### config.mk
export PLATFORM = ihp-sg13g2
export DESIGN_NAME = timer_counter
export DESIGN_NICKNAME = d
export VERILOG_FILES = /design/src/rtl/timer_counter_pkg.sv /design/src/rtl/tc_prescaler.sv /design/src/rtl/timer_counter.sv
export SDC_FILE = /design/constraint.sdc
export NUM_CORES = 1
export LEC_CHECK = 0
export ABC_CLOCK_PERIOD_IN_PS = 3700
export BUFFER_PORTS_ARGS = -buffer_cell sg13g2_buf_4
export CAP_MARGIN = 20
export CORE_MARGIN = 22
export CORE_UTILIZATION = 60
export DETAILED_ROUTE_END_ITERATION = 6
export PLACE_DENSITY = 0.92
export SKIP_CTS_REPAIR_TIMING = 1
export SYNTH_ARGS = -nofsm -noshare
export SYNTH_HDL_FRONTEND = slang
export SYNTH_SLANG_ARGS = --single-unit
### constraint.sdc
create_clock -name clk -period 3.7 [get_ports clk]
set_input_delay 0.74 -clock clk [delete_from_list [all_inputs] [get_ports clk]]
set_output_delay 0.74 -clock clk [all_outputs]
set_load 0.005 [all_outputs]
### src/rtl/timer_counter_pkg.sv
// Shared constants for timer_counter: register word offsets, CTRL bit positions,
// MODE encodings and FSM state encodings.
package timer_counter_pkg;

    localparam logic [1:0] TC_CTRL   = 2'd0;
    localparam logic [1:0] TC_PRESET = 2'd1;
    localparam logic [1:0] TC_COUNT  = 2'd2;
    localparam logic [1:0] TC_PSC    = 2'd3;

    localparam int CTRL_EN   = 0;
    localparam int CTRL_MODE = 1;
    localparam int CTRL_IM   = 3;

    // Only auto-reload is distinguished; every other MODE value is one-shot.
    localparam logic [1:0] MODE_RELOAD = 2'b01;

    typedef enum logic [1:0] {
        ST_IDLE = 2'd0,
        ST_LOAD = 2'd1,
        ST_CNT  = 2'd2,
        ST_INT  = 2'd3
    } tc_state_e;

endpackage

### src/rtl/tc_prescaler.sv
// Prescale counter for timer_counter: emits one tick per PSC+1 counting cycles.
// Only compiled when TC_PRESCALE_EN is defined.
`ifdef TC_PRESCALE_EN
module tc_prescaler (
    input  logic        clk,
    input  logic        reset,
    input  logic        i_clear,
    input  logic        i_run,
    input  logic [15:0] i_psc,
    output logic        o_tick
);

    logic [15:0] r_cnt;

    assign o_tick = i_run && (r_cnt == i_psc);

    always_ff @(posedge clk or posedge reset) begin
        if (reset) begin
            r_cnt <= '0;
        end else if (i_clear || o_tick) begin
            r_cnt <= '0;
        end else if (i_run) begin
            r_cnt <= r_cnt + 16'd1;
        end
    end

endmodule
`endif

### src/rtl/timer_counter.sv
// Memory-mapped down-counting timer with one-shot and auto-reload modes.
// Optional prescaler (PSC register at 0xC) enabled by macro TC_PRESCALE_EN.
module timer_counter
    import timer_counter_pkg::*;
#(
    parameter logic [31:0] BASE_ADDR = 32'h0000_7F00
) (
    input  logic        clk,
    input  logic        reset,
    input  logic [31:0] addr,
    input  logic        we,
    input  logic [31:0] din,
    output logic [31:0] dout,
    output logic        irq
);

    logic [3:0]  r_ctrl;
    logic [31:0] r_preset;
    logic [31:0] r_count;
    logic        r_irq_flag;
    tc_state_e   r_state;

    tc_state_e   w_state_next;
    logic [31:0] w_count_next;
    logic        w_irq_flag_next;
    logic        w_en_clear;
    logic        w_tick;

    logic        w_hit;
    logic [1:0]  w_off;
    logic        w_wr_ctrl;
    logic        w_wr_preset;
    logic        w_hold;
    logic        w_unused_addr;

    assign w_hit         = (addr[31:4] == BASE_ADDR[31:4]);
    assign w_off         = addr[3:2];
    assign w_unused_addr = ^addr[1:0];
    assign w_wr_ctrl     = we && w_hit && (w_off == TC_CTRL);
    assign w_wr_preset   = we && w_hit && (w_off == TC_PRESET);
    // A CTRL/PRESET store freezes the FSM for that cycle so the new value applies cleanly.
    assign w_hold        = w_wr_ctrl || w_wr_preset;

`ifdef TC_PRESCALE_EN
    logic [15:0] r_psc;
    logic        w_wr_psc;

    assign w_wr_psc = we && w_hit && (w_off == TC_PSC);

    always_ff @(posedge clk or posedge reset) begin
        if (reset) begin
            r_psc <= '0;
        end else if (w_wr_psc) begin
            r_psc <= din[15:0];
        end
    end

    tc_prescaler u_prescaler (
        .clk     (clk),
        .reset   (reset),
        .i_clear (!w_hold && (r_state == ST_LOAD)),
        .i_run   (!w_hold && (r_state == ST_CNT)),
        .i_psc   (r_psc),
        .o_tick  (w_tick)
    );
`else
    assign w_tick = 1'b1;
`endif

    always_comb begin
        w_state_next    = r_state;
        w_count_next    = r_count;
        w_irq_flag_next = r_irq_flag;
        w_en_clear      = 1'b0;
        if (!w_hold) begin
            case (r_state)
                ST_IDLE: begin
                    if (r_ctrl[CTRL_EN]) begin
                        w_state_next    = ST_LOAD;
                        w_irq_flag_next = 1'b0;
                    end
                end
                ST_LOAD: begin
                    w_count_next = r_preset;
                    w_state_next = ST_CNT;
                end
                ST_CNT: begin
                    if (!r_ctrl[CTRL_EN]) begin
                        w_state_next = ST_IDLE;
                    end else if (w_tick) begin
                        if (r_count > 32'd1) begin
                            w_count_next = r_count - 32'd1;
                        end else begin
                            w_count_next    = '0;
                            w_irq_flag_next = 1'b1;
                            w_state_next    = ST_INT;
                        end
                    end
                end
                ST_INT: begin
                    w_state_next = ST_IDLE;
                    if (r_ctrl[CTRL_MODE +: 2] == MODE_RELOAD) begin
                        w_irq_flag_next = 1'b0;
                    end else begin
                        w_en_clear = 1'b1;
                    end
                end
                default: w_state_next = ST_IDLE;
            endcase
        end
    end

    always_ff @(posedge clk or posedge reset) begin
        if (reset) begin
            r_state    <= ST_IDLE;
            r_count    <= '0;
            r_irq_flag <= 1'b0;
        end else begin
            r_state    <= w_state_next;
            r_count    <= w_count_next;
            r_irq_flag <= w_irq_flag_next;
        end
    end

    always_ff @(posedge clk or posedge reset) begin
        if (reset) begin
            r_ctrl   <= '0;
            r_preset <= '0;
        end else begin
            if (w_wr_ctrl) begin
                r_ctrl <= din[3:0];
            end else if (w_en_clear) begin
                r_ctrl[CTRL_EN] <= 1'b0;
            end
            if (w_wr_preset) begin
                r_preset <= din;
            end
        end
    end

    assign irq = r_irq_flag & r_ctrl[CTRL_IM];

    always_comb begin
        dout = '0;
        if (w_hit) begin
            case (w_off)
                TC_CTRL:   dout = {28'd0, r_ctrl};
                TC_PRESET: dout = r_preset;
                TC_COUNT:  dout = r_count;
`ifdef TC_PRESCALE_EN
                TC_PSC:    dout = {16'd0, r_psc};
`else
                TC_PSC:    dout = '0;
`endif
            endcase
        end
    end

endmodule
## Word level (Yosys, flattened, before mapping)

Index checks and enable logic that the tools add are counted.

- Register bits after elaboration: 71
- Output and inout bits: 33
- Word-level logic and storage cells: 54

- $add $sub $neg: 1
- Order comparisons: 1
- Eq/ne operators: 13
- Muxes and demuxes: 19
- Bitwise logic cells: 2
- Reductions and logical operators: 12

Operator list:

| kind | count |
|---|---|
| case mux 32 bit (4 select lines) | 1 |
| two-way mux 32 bit | 3 |
| case mux 32 bit (2 select lines) | 1 |
| > comparator 32 x 1 -> 1 bit, second input constant | 1 |
| subtractor 32 x 1 -> 32 bit, second input constant | 1 |
| equality test 28 x 11 -> 1 bit, second input constant | 1 |
| two-way mux 1 bit | 9 |
| equality test 2 bit, second input constant | 4 |
| != test 2 bit, second input constant | 4 |
| case mux 2 bit (4 select lines) | 1 |
| equality test 2 x 1 -> 1 bit, second input constant | 3 |
| two-way mux 2 bit | 3 |
| AND reduction 3 bit | 2 |
| AND reduction 6 bit | 1 |
| zero test 2 bit | 2 |
| nonzero test 2 bit | 2 |
| logical AND 1 bit | 3 |
| != test 3 bit, second input constant | 1 |
| case mux 1 bit (3 select lines) | 1 |
| nonzero test 3 bit | 1 |
| AND 1 bit | 1 |
| logical OR 1 bit | 1 |
| NOT 1 bit | 1 |

## Depth between registers and ports, before layout

Gate-level depths: netlist (run 1).

- Word-level depth: 7
- Depth in mapped cells: 10

## Worst setup path after synthesis (run 1)

OpenSTA, ideal clock, no wires.

- Path kind: input to output
- Start: input port addr[12]
- End: output port dout[10]
- Arrival: 1481 ps
- Setup slack: 1479 ps
- Stages on the path: 6
- Buffers on the path: 2
- Path through: and4_1 > nand4_1 > or3_1 > buf_1 > buf_1 > nor2_1

- Cells in the longest elaborated chain, start to end: 2

Ends and longest elaborated chain:

| item | line | source |
|---|---|---|
| from (decl) | timer_counter.sv:10 | `input logic [31:0] addr,` |
| equality test 28 x 11 -> 1 bit | timer_counter.sv:36 | `assign w_hit = (addr[31:4] == BASE_ADDR[31:4]);` |
| two-way mux 32 bit | timer_counter.sv:145 | `if (w_hit) begin` |
| to (decl) | timer_counter.sv:13 | `output logic [31:0] dout,` |

Every way passes these cells.

## Worst setup path after layout (run 1)

- Start: input port addr[2]
- End: output port dout[20]

- Cells in the longest elaborated chain, start to end: 3
- Elaborated cells on any way between the ends: 6
- Classes of those cells: eq/ne: 3; mux: 2; reduce/logical: 1

Ends and longest elaborated chain:

| item | line | source |
|---|---|---|
| equality test 2 bit, or another cell as far along | timer_counter.sv:146 | `case (w_off)` |
| case mux 32 bit (4 select lines) * | timer_counter.sv:146 |  |
| two-way mux 32 bit * | timer_counter.sv:145 |  |

Every way passes the cells marked *; elsewhere a longest branch is shown, timed or not.

==> results of run 1 <==
-- registers in the layout (all words and copies together) (netlist names) --
| signal | cells |
|---|---|
| r_preset | 32 |
| r_irq_flag | 1 |
| r_ctrl | 4 |
| r_count | 32 |
| r_state | 2 |
-- through the flow --
stage / setup slack, ns / power [W] / hold WS (ns) / cell area (um2)
2_1_floorplan: 1.48 / 0.00103 / 0.260 / 7740
3_3_place_gp: 0.961 / 0.00107 / 0.288 / 9080
3_5_place_dp: 0.932 / 0.00108 / 0.299 / 9080
4_1_cts: 0.920 / 0.00161 / 0.308 / 9520
5_1_grt: 0.825 / 0.00165 / 0.327 / 9520
6_report: 0.913 / 0.00161 / 0.310 / 9520
-- worst max-delay path by stage --
stage / endpoint / start
floorplan: dout[10] / addr[12]
detailed placement: dout[19] / addr[2]
CTS: dout[19] / addr[2]
global route: dout[14] / addr[2]
finish: dout[20] / addr[2]
global placement: dout[20] / addr[2]
-- cell usage in the layout (no fill, tap or decap), types with 16 or more instances in the layout --
cell type and count:
sg13g2_buf_4 98, sg13g2_nor2_1 54, sg13g2_nand3_1 21, sg13g2_nor4_1 16, sg13g2_dfrbpq_1 71, sg13g2_a22oi_1 51, sg13g2_mux2_1 39, sg13g2_nor3_1 35
sg13g2_buf_1 53, sg13g2_inv_1 19, sg13g2_buf_8 16, sg13g2_nand2_1 18, sg13g2_o21ai_1 49
-- power by group through the flow --
stage	Combinational, W	Clock [W]	Sequential, W
after floorplan	0.0000201	0	0.00101
after global placement	0.0000641	0	0.00101
after detailed placement	0.0000661	0	0.00101
after CTS	0.0000664	0.000548	0.000999
after global routing	0.0000717	0.000580	0.000998
final	0.0000667	0.000543	0.000999
-- logic make-up after synthesis --
logic type,Yosys count,synth area share
AND/OR/NAND/NOR,191,0.228
AO/OA/AOI/OAI,125,0.165
flip-flops,71,0.450
buffers and inverters,58,0.0659
multiplexers,39,0.0915
-- cell type report --
cell class | instances | share of cell area
multi-input cells | 355 | 0.394
flip-flops and latches | 71 | 0.365
clock buffers | 17 | 0.0412
repair buffers | 151 | 0.189
inverters | 10 | 0.00572
clock inverters | 9 | 0.00514
-- metal layers --
metal	vias up	routed length [um]
Metal1	2082	-
Metal2	2009	8600
Metal3	276	7840
Metal4	8	1350
Metal5	-	64
-- critical path, stage by stage --
cell	delay [ns]
sg13g2_buf_4	0.06
sg13g2_buf_1	0.14
sg13g2_nor2_1	0.31
sg13g2_buf_1	0.27
sg13g2_buf_1	0.21
sg13g2_a22oi_1	0.13
sg13g2_nor2_1	0.08
sg13g2_buf_4	0.10
==> reports/qor.yml, run 1 <==
hold-path-endpoint: "r_count[28]$_DFFE_PP0P_"
run_status: "finished, violations left"
rr_endpoint: "r_count[0]$_DFFE_PP0P_"
cts_buffers: 17
hpwl_mm: 13.9
sw_frac_of_total: 0.147
rr_startpoint: "r_count[12]$_DFFE_PP0P_"
slew_at_the_pin_with_the_worst_max_slew_slack_ns: 0.369
routed_wirelength_mm: 17.9
power.internal_w: 0.00137
fin_setup_tns_ns: 0
synthDominantAreaCellType: "sg13g2_dfrbpq_1"
synthTopCellsByCount: "sg13g2_dfrbpq_1 (71), sg13g2_nor2_1 (54), sg13g2_a22oi_1 (51)"
global_route_wire_length_before_repair_mm: 28.0
globalRoute.busiestLayer: "Metal2"
setup_viol: 0
grtUsagemetal4: 0.000942
hold_path.class: "reg2reg"
grt_max_degree: 17
min_path_cells: 2
critPathCaptureType: "output port"
insertedDiodeCount: 0
crit_type: "in2out"
htree_depth: 4
worst_rel_slew_slack: 0.853
finalHoldViolCount: 0
remaining_drc_errors: 0
viasPerCell: 7.14
finClkSkew_ns: 0.00399
critical_path_arrival_ns: 2.05
clock_tree.buffer_depth: 2
share_comb_of_total_power: 0.041
antenna_found_initial: 0
final_layout_size_suffix_gt1_frac: 0.201
worst-path-max-fanout: 8
num_vias: 4375
slew_viol_final: 0
place.port_buffers: 97
floorplan.io_pins: 100
hold_path_startpoint: "r_preset[28]$_DFFE_PP0P_"
gr-usage-all-layers: 0.100
tritoncts: "built"
die_y_um: 158
failing_checks: "max-fanout violations"
multi_input_comb_area_um2: 3750
final_min_period_over_clock_period: 0.753
first_global_vias: 4131
synth-seq-area-share: 0.450
antenna_violating_nets_post_route: 0
cts.clk_slew.worst_paths_ns: 0.03
max_freq_mhz: 359
placed_cells_incl_taps: 587
maxCapViolCount: 0
grt.overflow.total: 0
metal2_usage: 0.260
prevailing_post_synth_register_cell: "sg13g2_dfrbpq_1"
rsz0062_at_grt: "false"
drv_fanout: 1
inserted_tap_cell_count: 0
reg2regPathDepth: 8
design.core.area_um2: 12400
ir_drop_mv: 1.63
dieWidth_um: 158
finalCriticalPeriod_ns: 2.79
post_synth_inst_count: 484
synthesized_cell_area_um2: 7740
total_number_of_placement_rows: 29
wl_per_cell_um: 29.1
yosys.area.top_type_share: 0.450
worstPathRequired_ns: 2.96
layout.filler_cells: 496
start_kind: "input port"
post-route-util: 0.767
area.growth.synth_to_final_pct: 23.1
cts_num_sinks: 71
power-per-cell-area_nw_per_um2: 169
leakage_nw: 257
clock-root-buffer: "sg13g2_buf_4"
initial_core_utilization: 0.623
die_area_um2: 24800
yosys_warnings: 1
power.switching_w: 0.000237
power.clock.fraction: 0.337
seqCellArea_um2: 3480
metal3_usage: 0.154
routabilityCongestion: 0.610
mapped_nets: 551
most_common_cell_in_the_synthesized_netlist: "sg13g2_dfrbpq_1"
synth_area_per_cell_um2: 16.0
power.sequential.fraction: 0.621
num-nets-final: 673
synth_seq_cells: 71
rrSetupSlack_ns: 1.75
stdcell_count: 613
pre_antenna_drt_iters: 4
worst_skew_pair.late_latency_ns: 0.33
post_synth_main_area_contributors: "sg13g2_dfrbpq_1 (45%), sg13g2_mux2_1 (9.1%), sg13g2_a22oi_1 (7.2%)"
synth.lib_cells_used.distinct: 30
detail_route.iter0.violations: 437
No activity file was read; power rests on OpenSTA's default activity.
==> run 2: changes to the inputs <==
--- a/config.mk
+++ b/config.mk
@@ -5,13 +5,14 @@
 export SDC_FILE = /design/constraint.sdc
 export NUM_CORES = 1
 export LEC_CHECK = 0
-export ABC_CLOCK_PERIOD_IN_PS = 3700
+export ABC_AREA = 1
+export ABC_CLOCK_PERIOD_IN_PS = 2890
 export BUFFER_PORTS_ARGS = -buffer_cell sg13g2_buf_4
 export CAP_MARGIN = 20
 export CORE_MARGIN = 22
-export CORE_UTILIZATION = 60
+export CORE_UTILIZATION = 56
 export DETAILED_ROUTE_END_ITERATION = 6
-export PLACE_DENSITY = 0.92
+export PLACE_DENSITY = 0.87
 export SKIP_CTS_REPAIR_TIMING = 1
 export SYNTH_ARGS = -nofsm -noshare
 export SYNTH_HDL_FRONTEND = slang
==> constraint.sdc (replaced) <==
create_clock -name clk -period 2.89 [get_ports clk]
set_input_delay 0.578 -clock clk [delete_from_list [all_inputs] [get_ports clk]]
set_output_delay 0.578 -clock clk [all_outputs]
set_load 0.005 [all_outputs]
==> run 2 against run 1 <==
  * The flow still finishes with violations (max-fanout violations)
  * Non-clock buffer count decreased by 9
  * Die area is 3.6% higher
  * Core utilization down 4.6 points
  * Clock skew increased by 0.0028 ns
  * Final cell count increased by 5.1%
  * Power increased by 38%
  * Sequential share of layout area rose by 0.13 points
  * Combinational power grew to 2.6 times the previous value
  * Critical path type unchanged
  * First-iteration DRC count down 29%
  * Global-route usage down 0.87 points
  * Register-to-register slack got worse by 0.64 ns
  * Worst hold slack got worse by 0.013 ns
==> reports/qor.yml, run 2 <==
run_status: "finished, violations left"  # unchanged
failing_checks: "max-fanout violations"  # unchanged
leakage_nw: 303  # was 257 nW
power-per-cell-area_nw_per_um2: 235  # was 169 nW/um2
global_route_wire_length_before_repair_mm: 26.9  # was 28.0 mm
worst-path-max-fanout: 7  # was 8
pre_cts_ws_ns: 0.459  # was 0.932 ns
design.core.area_um2: 13200  # was 12400 um2
area.growth.synth_to_final_pct: 25.1  # was 23.1%
rrSetupSlack_ns: 1.11  # was 1.75 ns
synthTopCellsByCount: "sg13g2_dfrbpq_1 (71), sg13g2_nor2_1 (71), sg13g2_nand2_1 (65)"  # was sg13g2_dfrbpq_1 (71), sg13g2_nor2_1 (54), sg13g2_a22oi_1 (51)
first_global_vias: 4098  # was 4131
slew_viol_final: 0  # unchanged
pre_antenna_drt_iters: 4  # unchanged
finalHoldViolCount: 0  # unchanged
rr_startpoint: "r_state[1]$_DFFE_PP0P_"  # was r_count[12]$_DFFE_PP0P_
worst_rel_slew_slack: 0.871  # was 0.853
cts.clk_slew.worst_paths_ns: 0.03  # about the same
fin_setup_tns_ns: 0  # unchanged
rsz0062_at_grt: "false"  # unchanged
tritoncts: "built"  # unchanged
fin_area_um2: 9490  # was 9520 um2
seqCellArea_um2: 3480  # unchanged
maxCapViolCount: 0  # unchanged
synth.lib_cells_used.distinct: 30  # unchanged
hold_path.class: "reg2reg"  # unchanged
slew_at_the_pin_with_the_worst_max_slew_slack_ns: 0.324  # was 0.369 ns
drv_fanout: 1  # unchanged
initial_core_utilization: 0.576  # was 0.623
insertedDiodeCount: 0  # unchanged
ir_drop_mv: 3.57  # was 1.63 mV
mapped_nets: 576  # was 551
die_y_um: 160  # was 158 um
rr_endpoint: "r_count[30]$_DFFE_PP0P_"  # was r_count[0]$_DFFE_PP0P_
grt_max_degree: 17  # unchanged
multi_input_comb_area_um2: 3640  # was 3750 um2
antenna_found_initial: 0  # unchanged
synthDominantAreaCellType: "sg13g2_dfrbpq_1"  # unchanged
num_vias: 4038  # was 4375
layout_commonest_cell: "sg13g2_buf_4"  # unchanged
wl_per_cell_um: 26.5  # was 29.1 um
commonest_cells_after_routing_fill_and_taps_aside: "sg13g2_buf_4 (98), sg13g2_nor2_1 (71), sg13g2_dfrbpq_1 (71), sg13g2_nand2_1 (65), sg13g2_inv_1 (43)"  # was sg13g2_buf_4 (98), sg13g2_dfrbpq_1 (71), sg13g2_nor2_1 (54), sg13g2_buf_1 (53), sg13g2_a22oi_1 (51)
cts_buffers: 17  # unchanged
post-route-util: 0.721  # was 0.767
clock-root-buffer: "sg13g2_buf_4"  # unchanged
inserted_tap_cell_count: 0  # unchanged
final_min_period_over_clock_period: 0.839
layout.filler_cells: 578  # was 496
top_regs: "r_count (32), r_preset (32), r_ctrl (4)"  # unchanged
synth-seq-area-share: 0.459  # was 0.450
num-nets-final: 704  # was 673
antenna_violating_nets_post_route: 0  # unchanged
synthesized_cell_area_um2: 7580  # was 7740 um2
critical_path_arrival_ns: 1.85  # was 2.05 ns
cts_num_sinks: 71  # unchanged
gr-usage-all-layers: 0.0917  # was 0.100
crit_type: "in2out"  # unchanged
grt.overflow.total: 0  # unchanged
hold_path_startpoint: "r_irq_flag$_DFFE_PP0P_"  # was r_preset[28]$_DFFE_PP0P_
final_worst_path_setup_slack_ns: 0.464  # was 0.913 ns
clock_tree.buffer_depth: 2  # unchanged
routabilityCongestion: 0.598  # was 0.610
prevailing_post_synth_register_cell: "sg13g2_dfrbpq_1"  # unchanged
yosys_warnings: 1  # unchanged
min_path_cells: 2  # unchanged
final_layout_size_suffix_gt1_frac: 0.214  # was 0.201
htree_depth: 4  # unchanged
synth_area_per_cell_um2: 14.9  # was 16.0 um2
worst_skew_pair.late_latency_ns: 0.34  # was 0.33 ns
critPathCaptureType: "output port"  # unchanged
post_synth_inst_count: 509  # was 484
start_kind: "input port"  # unchanged
reg2regPathDepth: 10  # was 8
place.port_buffers: 97  # unchanged
total_number_of_placement_rows: 30  # was 29
post_synth_main_area_contributors: "sg13g2_dfrbpq_1 (46%), sg13g2_mux2_1 (7.4%), sg13g2_nor2_1 (6.8%)"  # was sg13g2_dfrbpq_1 (45%), sg13g2_mux2_1 (9.1%), sg13g2_a22oi_1 (7.2%)
worstPathRequired_ns: 2.31  # was 2.96 ns
finalCriticalPeriod_ns: 2.43
hpwl_mm: 13.8  # was 13.9 mm
max_freq_mhz: 412
setup_viol: 0  # unchanged
floorplan.io_pins: 100  # unchanged
die_area_um2: 25700  # was 24800 um2
hold-path-endpoint: "r_irq_flag$_DFFE_PP0P_"  # was r_count[28]$_DFFE_PP0P_
routed_wirelength_mm: 17.1  # was 17.9 mm
detail_route.iter0.violations: 311  # was 437
remaining_drc_errors: 0  # unchanged
finalHoldWorstSlack_ns: 0.297  # was 0.310 ns
synth_seq_cells: 71  # unchanged
postPlaceCellArea_um2: 9050  # was 9080 um2
dieWidth_um: 160  # was 158 um
viasPerCell: 6.27  # was 7.14
finClkSkew_ns: 0.00681  # was 0.00399 ns
yosys.area.top_type_share: 0.459  # was 0.450
## run 2: cell count changes after synthesis, sizes merged, moves of 13 or more
cell and delta:
nand2 +50, a21oi +29, nor3 -27, inv +24, nor2 +24, a22oi -15
buf -15, nor4 -13, o21ai -13
## run 2: worst max path at each step
stage                  start                     end  slack [ns]  cells past startpoint
floorplan              reset  r_count[0]$_DFFE_PP0P_        0.87                      1
global placement    addr[26]                dout[28]        0.55                      9
detailed placement  addr[15]                dout[31]        0.46                      9
CTS                 addr[15]                dout[31]        0.46                      9
global route        addr[15]                dout[31]        0.35                      9
finish              addr[15]                dout[31]        0.46                      9
## run 2: cell type report
cell class,instances,share of cell area
Inverter,34,0.0195
Multi-Input combinational cell,371,0.384
Clock buffer,17,0.0413
Timing Repair Buffer,142,0.184
Clock inverter,9,0.00516
Sequential cell,71,0.366
## run 2: where the power goes
part	internal [W]	switching, W	total, W
Combinational	0.0000863	0.0000863	0.000173
Clock	0.000426	0.000276	0.000702
Sequential	0.00133	0.0000255	0.00135
Total	0.00184	0.000388	0.00223
## run 2: critical path, stage by stage
cell            delay [ns]
sg13g2_buf_4          0.06
sg13g2_nor4_1         0.25
sg13g2_nand4_1        0.18
sg13g2_nor2_2         0.15
sg13g2_inv_1          0.14
sg13g2_buf_1          0.15
sg13g2_buf_1          0.14
sg13g2_nor2_1         0.10
sg13g2_buf_4          0.11
## run 2: per-layer routing
metal   up-vias  wire length [um]  part of all wire  GRT usage
Metal1     2064                 -                 -          -
Metal2     1815              8710              0.51      0.229
Metal3      156              7590              0.44      0.145
Metal4        3               777             0.045    0.00301
Metal5        -                16           0.00094          0
## run 2: logic make-up (layout without fill, tap and decap cells)
group	count (synthesis)	in the layout	synth area share
flops	71	71	0.459
buf+inv	67	202	0.0613
compound gates	124	124	0.164
simple gates	210	210	0.230
xor+xnor	6	6	0.0115
mux	31	31	0.0742
## run 2: through the flow
stage / std cells / total power (W)
finish: 644 / 0.00223
global route: 644 / 0.00229
CTS: 644 / 0.00223
detailed placement: 618 / 0.00153
global placement: 618 / 0.00152
floorplan: 509 / 0.00145
==> run 3: changes to the inputs <==
--- a/config.mk
+++ b/config.mk
@@ -5,14 +5,14 @@
 export SDC_FILE = /design/constraint.sdc
 export NUM_CORES = 1
 export LEC_CHECK = 0
-export ABC_AREA = 1
-export ABC_CLOCK_PERIOD_IN_PS = 2890
+export ABC_AREA = 0
+export ABC_CLOCK_PERIOD_IN_PS = 2200
 export BUFFER_PORTS_ARGS = -buffer_cell sg13g2_buf_4
 export CAP_MARGIN = 20
 export CORE_MARGIN = 22
-export CORE_UTILIZATION = 56
+export CORE_UTILIZATION = 50
 export DETAILED_ROUTE_END_ITERATION = 6
-export PLACE_DENSITY = 0.87
+export PLACE_DENSITY = 0.82
 export SKIP_CTS_REPAIR_TIMING = 1
 export SYNTH_ARGS = -nofsm -noshare
 export SYNTH_HDL_FRONTEND = slang
==> constraint.sdc (replaced) <==
create_clock -name clk -period 2.2 [get_ports clk]
set_input_delay 0.44 -clock clk [delete_from_list [all_inputs] [get_ports clk]]
set_output_delay 0.44 -clock clk [all_outputs]
set_load 0.005 [all_outputs]
==> run 3 against run 2 <==
  * The flow still finishes with violations (max-fanout violations)
  * Clock power up 30%
  * Register-to-register slack got worse by 0.65 ns
  * Final cell count shrank 3.1%
  * Largest cell class unchanged
  * Highest routed layer is now Metal4
  * Sequential cell count unchanged
  * Worst hold slack barely moved
  * Critical path type unchanged
  * First-iteration DRC count rose by 0.96%
==> reports/qor.yml, run 3 (synthesis results as in run 1) <==
run_status: "finished, violations left"  # unchanged
failing_checks: "max-fanout violations"  # unchanged
cts.clk_slew.worst_paths_ns: 0.03  # about the same
critical_path_arrival_ns: 1.57  # was 1.85 ns
slowest_stage: "sg13g2_or3_1"  # was sg13g2_nor4_1
num-nets-final: 684  # was 704
clock-root-buffer: "sg13g2_buf_4"  # unchanged
num_vias: 4224  # was 4038
pre_cts_ws_ns: 0.199  # was 0.459 ns
max_freq_mhz: 497
worst-path-max-fanout: 8  # was 7
die_area_um2: 28400  # was 25700 um2
first_global_vias: 4238  # was 4098
antenna_violating_nets_post_route: 0  # unchanged
pre_antenna_drt_iters: 5  # was 4
finClkSkew_ns: 0.00288  # was 0.00681 ns
grt_max_degree: 17  # unchanged
clock_tree.buffer_depth: 2  # unchanged
routabilityCongestion: 0.615  # was 0.598
crit_type: "in2out"  # unchanged
worst_skew_pair.late_latency_ns: 0.33  # was 0.34 ns
commonest_cells_after_routing_fill_and_taps_aside: "sg13g2_buf_4 (100), sg13g2_dfrbpq_1 (71), sg13g2_buf_1 (59), sg13g2_nor2_1 (54), sg13g2_a22oi_1 (51)"  # was sg13g2_buf_4 (98), sg13g2_nor2_1 (71), sg13g2_dfrbpq_1 (71), sg13g2_nand2_1 (65), sg13g2_inv_1 (43)
remaining_drc_errors: 0  # unchanged
rr_endpoint: "r_count[21]$_DFFE_PP0P_"  # was r_count[30]$_DFFE_PP0P_
antenna_found_initial: 0  # unchanged
fin_setup_tns_ns: 0  # unchanged
area.growth.synth_to_final_pct: 24.4  # was 25.1%
hold_path_startpoint: "r_irq_flag$_DFFE_PP0P_"  # unchanged
htree_depth: 4  # unchanged
wl_per_cell_um: 28.9  # was 26.5 um
total_number_of_placement_rows: 32  # was 30
hpwl_mm: 14.2  # was 13.8 mm
worst_path_dominant_cell_family: "simple AND/OR/NAND/NOR gates"  # unchanged
design_power_total_w: 0.00271  # was 0.00223 W
cts_buffers: 17  # unchanged
min_path_cells: 2  # unchanged
detail_route.iter0.violations: 314  # was 311
critPathMostFrequentCell: "sg13g2_buf_4"
grt.overflow.total: 0  # unchanged
maxCapViolCount: 0  # unchanged
reg2regPathDepth: 8  # was 10
drv_fanout: 1  # unchanged
place.port_buffers: 97  # unchanged
start_kind: "input port"  # unchanged
die_y_um: 168  # was 160 um
global_route_wire_length_before_repair_mm: 28.2  # was 26.9 mm
hold_path.class: "reg2reg"  # unchanged
setup_viol: 0  # unchanged
layout_commonest_cell: "sg13g2_buf_4"  # unchanged
power-per-cell-area_nw_per_um2: 281  # was 235 nW/um2
final_worst_path_setup_slack_ns: 0.187  # was 0.464 ns
insertedDiodeCount: 0  # unchanged
crit_buf_inv: 4  # was 5
cts_num_sinks: 71  # unchanged
gr-usage-all-layers: 0.0869  # was 0.0917
worst_rel_slew_slack: 0.875  # was 0.871
ir_drop_mv: 4.63  # was 3.57 mV
finalHoldWorstSlack_ns: 0.298  # was 0.297 ns
design.core.area_um2: 15000  # was 13200 um2
metal2_length_mm: 8.99  # was 8.71 mm
hold-path-endpoint: "r_irq_flag$_DFFE_PP0P_"  # unchanged
largest_stage_delay_worst_path_ns: 0.28  # was 0.25 ns
floorplan.io_pins: 100  # unchanged
top_regs: "r_count (32), r_preset (32), r_ctrl (4)"  # unchanged
final_min_period_over_clock_period: 0.915
slew_at_the_pin_with_the_worst_max_slew_slack_ns: 0.314  # was 0.324 ns
slew_viol_final: 0  # unchanged
dieWidth_um: 168  # was 160 um
rrSetupSlack_ns: 0.46  # was 1.11 ns
dr_wl_metal4_um: 655  # was 777 um
rr_startpoint: "r_count[12]$_DFFE_PP0P_"  # was r_state[1]$_DFFE_PP0P_
leakage_nw: 403  # was 303 nW
initial_core_utilization: 0.516  # was 0.576
routed_wirelength_mm: 18.0  # was 17.1 mm
inserted_tap_cell_count: 0  # unchanged
finalHoldViolCount: 0  # unchanged
cp_cell_sequence: "buf_4 -> and4_1 -> nand4_1 -> or3_1 -> buf_4 -> buf_1 -> nor2_1 -> buf_4"  # was buf_4 -> nor4_1 -> nand4_1 -> nor2_2 -> inv_1 -> buf_1 -> buf_1 -> nor2_1 -> buf_4
finalCriticalPeriod_ns: 2.01
final_layout_size_suffix_gt1_frac: 0.205  # was 0.214
worstPathRequired_ns: 1.76  # was 2.31 ns
rsz0062_at_grt: "false"  # unchanged
wl_metal3_mm: 8.37  # was 7.59 mm
viasPerCell: 6.77  # was 6.27
tritoncts: "built"  # unchanged
critPathCaptureType: "output port"  # unchanged
## run 3: layout make-up
type	count	area, um2
fill	737	5360
clock inverter	9	49.0
sequential	71	3480
timing repair buffer	162	1900
multi-input combinational	355	3750
inverter	10	54.4
clock buffer	17	392
## run 3: tightest hold or removal path, cell delays in order (launching register included)
cell             delay [ns]
sg13g2_dfrbpq_1        0.18
sg13g2_a21oi_1         0.05
sg13g2_a21oi_1         0.03
## run 3: worst max-delay path by stage
stage | from | endpoint | slack, ns | depth (start not counted)
finish | addr[12] | dout[19] | 0.19 | 8
global route | addr[12] | dout[16] | 0.09 | 8
detailed placement | addr[12] | dout[19] | 0.20 | 8
floorplan | reset | r_count[0]$_DFFE_PP0P_ | 0.31 | 1
global placement | addr[12] | dout[19] | 0.22 | 8
CTS | addr[12] | dout[19] | 0.17 | 8
## run 3: report_power, final
part | internal, W | total [W] | switching, W
Sequential | 0.00168 | 0.00168 | 0.000000000328
Combinational | 0.0000682 | 0.000115 | 0.0000472
Clock | 0.000559 | 0.000910 | 0.000351
## run 3: per-layer routing
metal,vias to the layer above,share of wire,track usage
Metal1,2102,-,-
Metal3,152,0.46,0.142
Metal5,-,0,0
Metal2,1970,0.50,0.212
Metal4,0,0.036,0.00144
## run 3: through the flow
step / instance area (um2) / instances / util
detailed placement: 9180 / 598 / 0.613
finish: 9620 / 624 / 0.642
global placement: 9180 / 598 / 0.613
global route: 9620 / 624 / 0.642
floorplan: 7740 / 484 / -
CTS: 9620 / 624 / 0.642
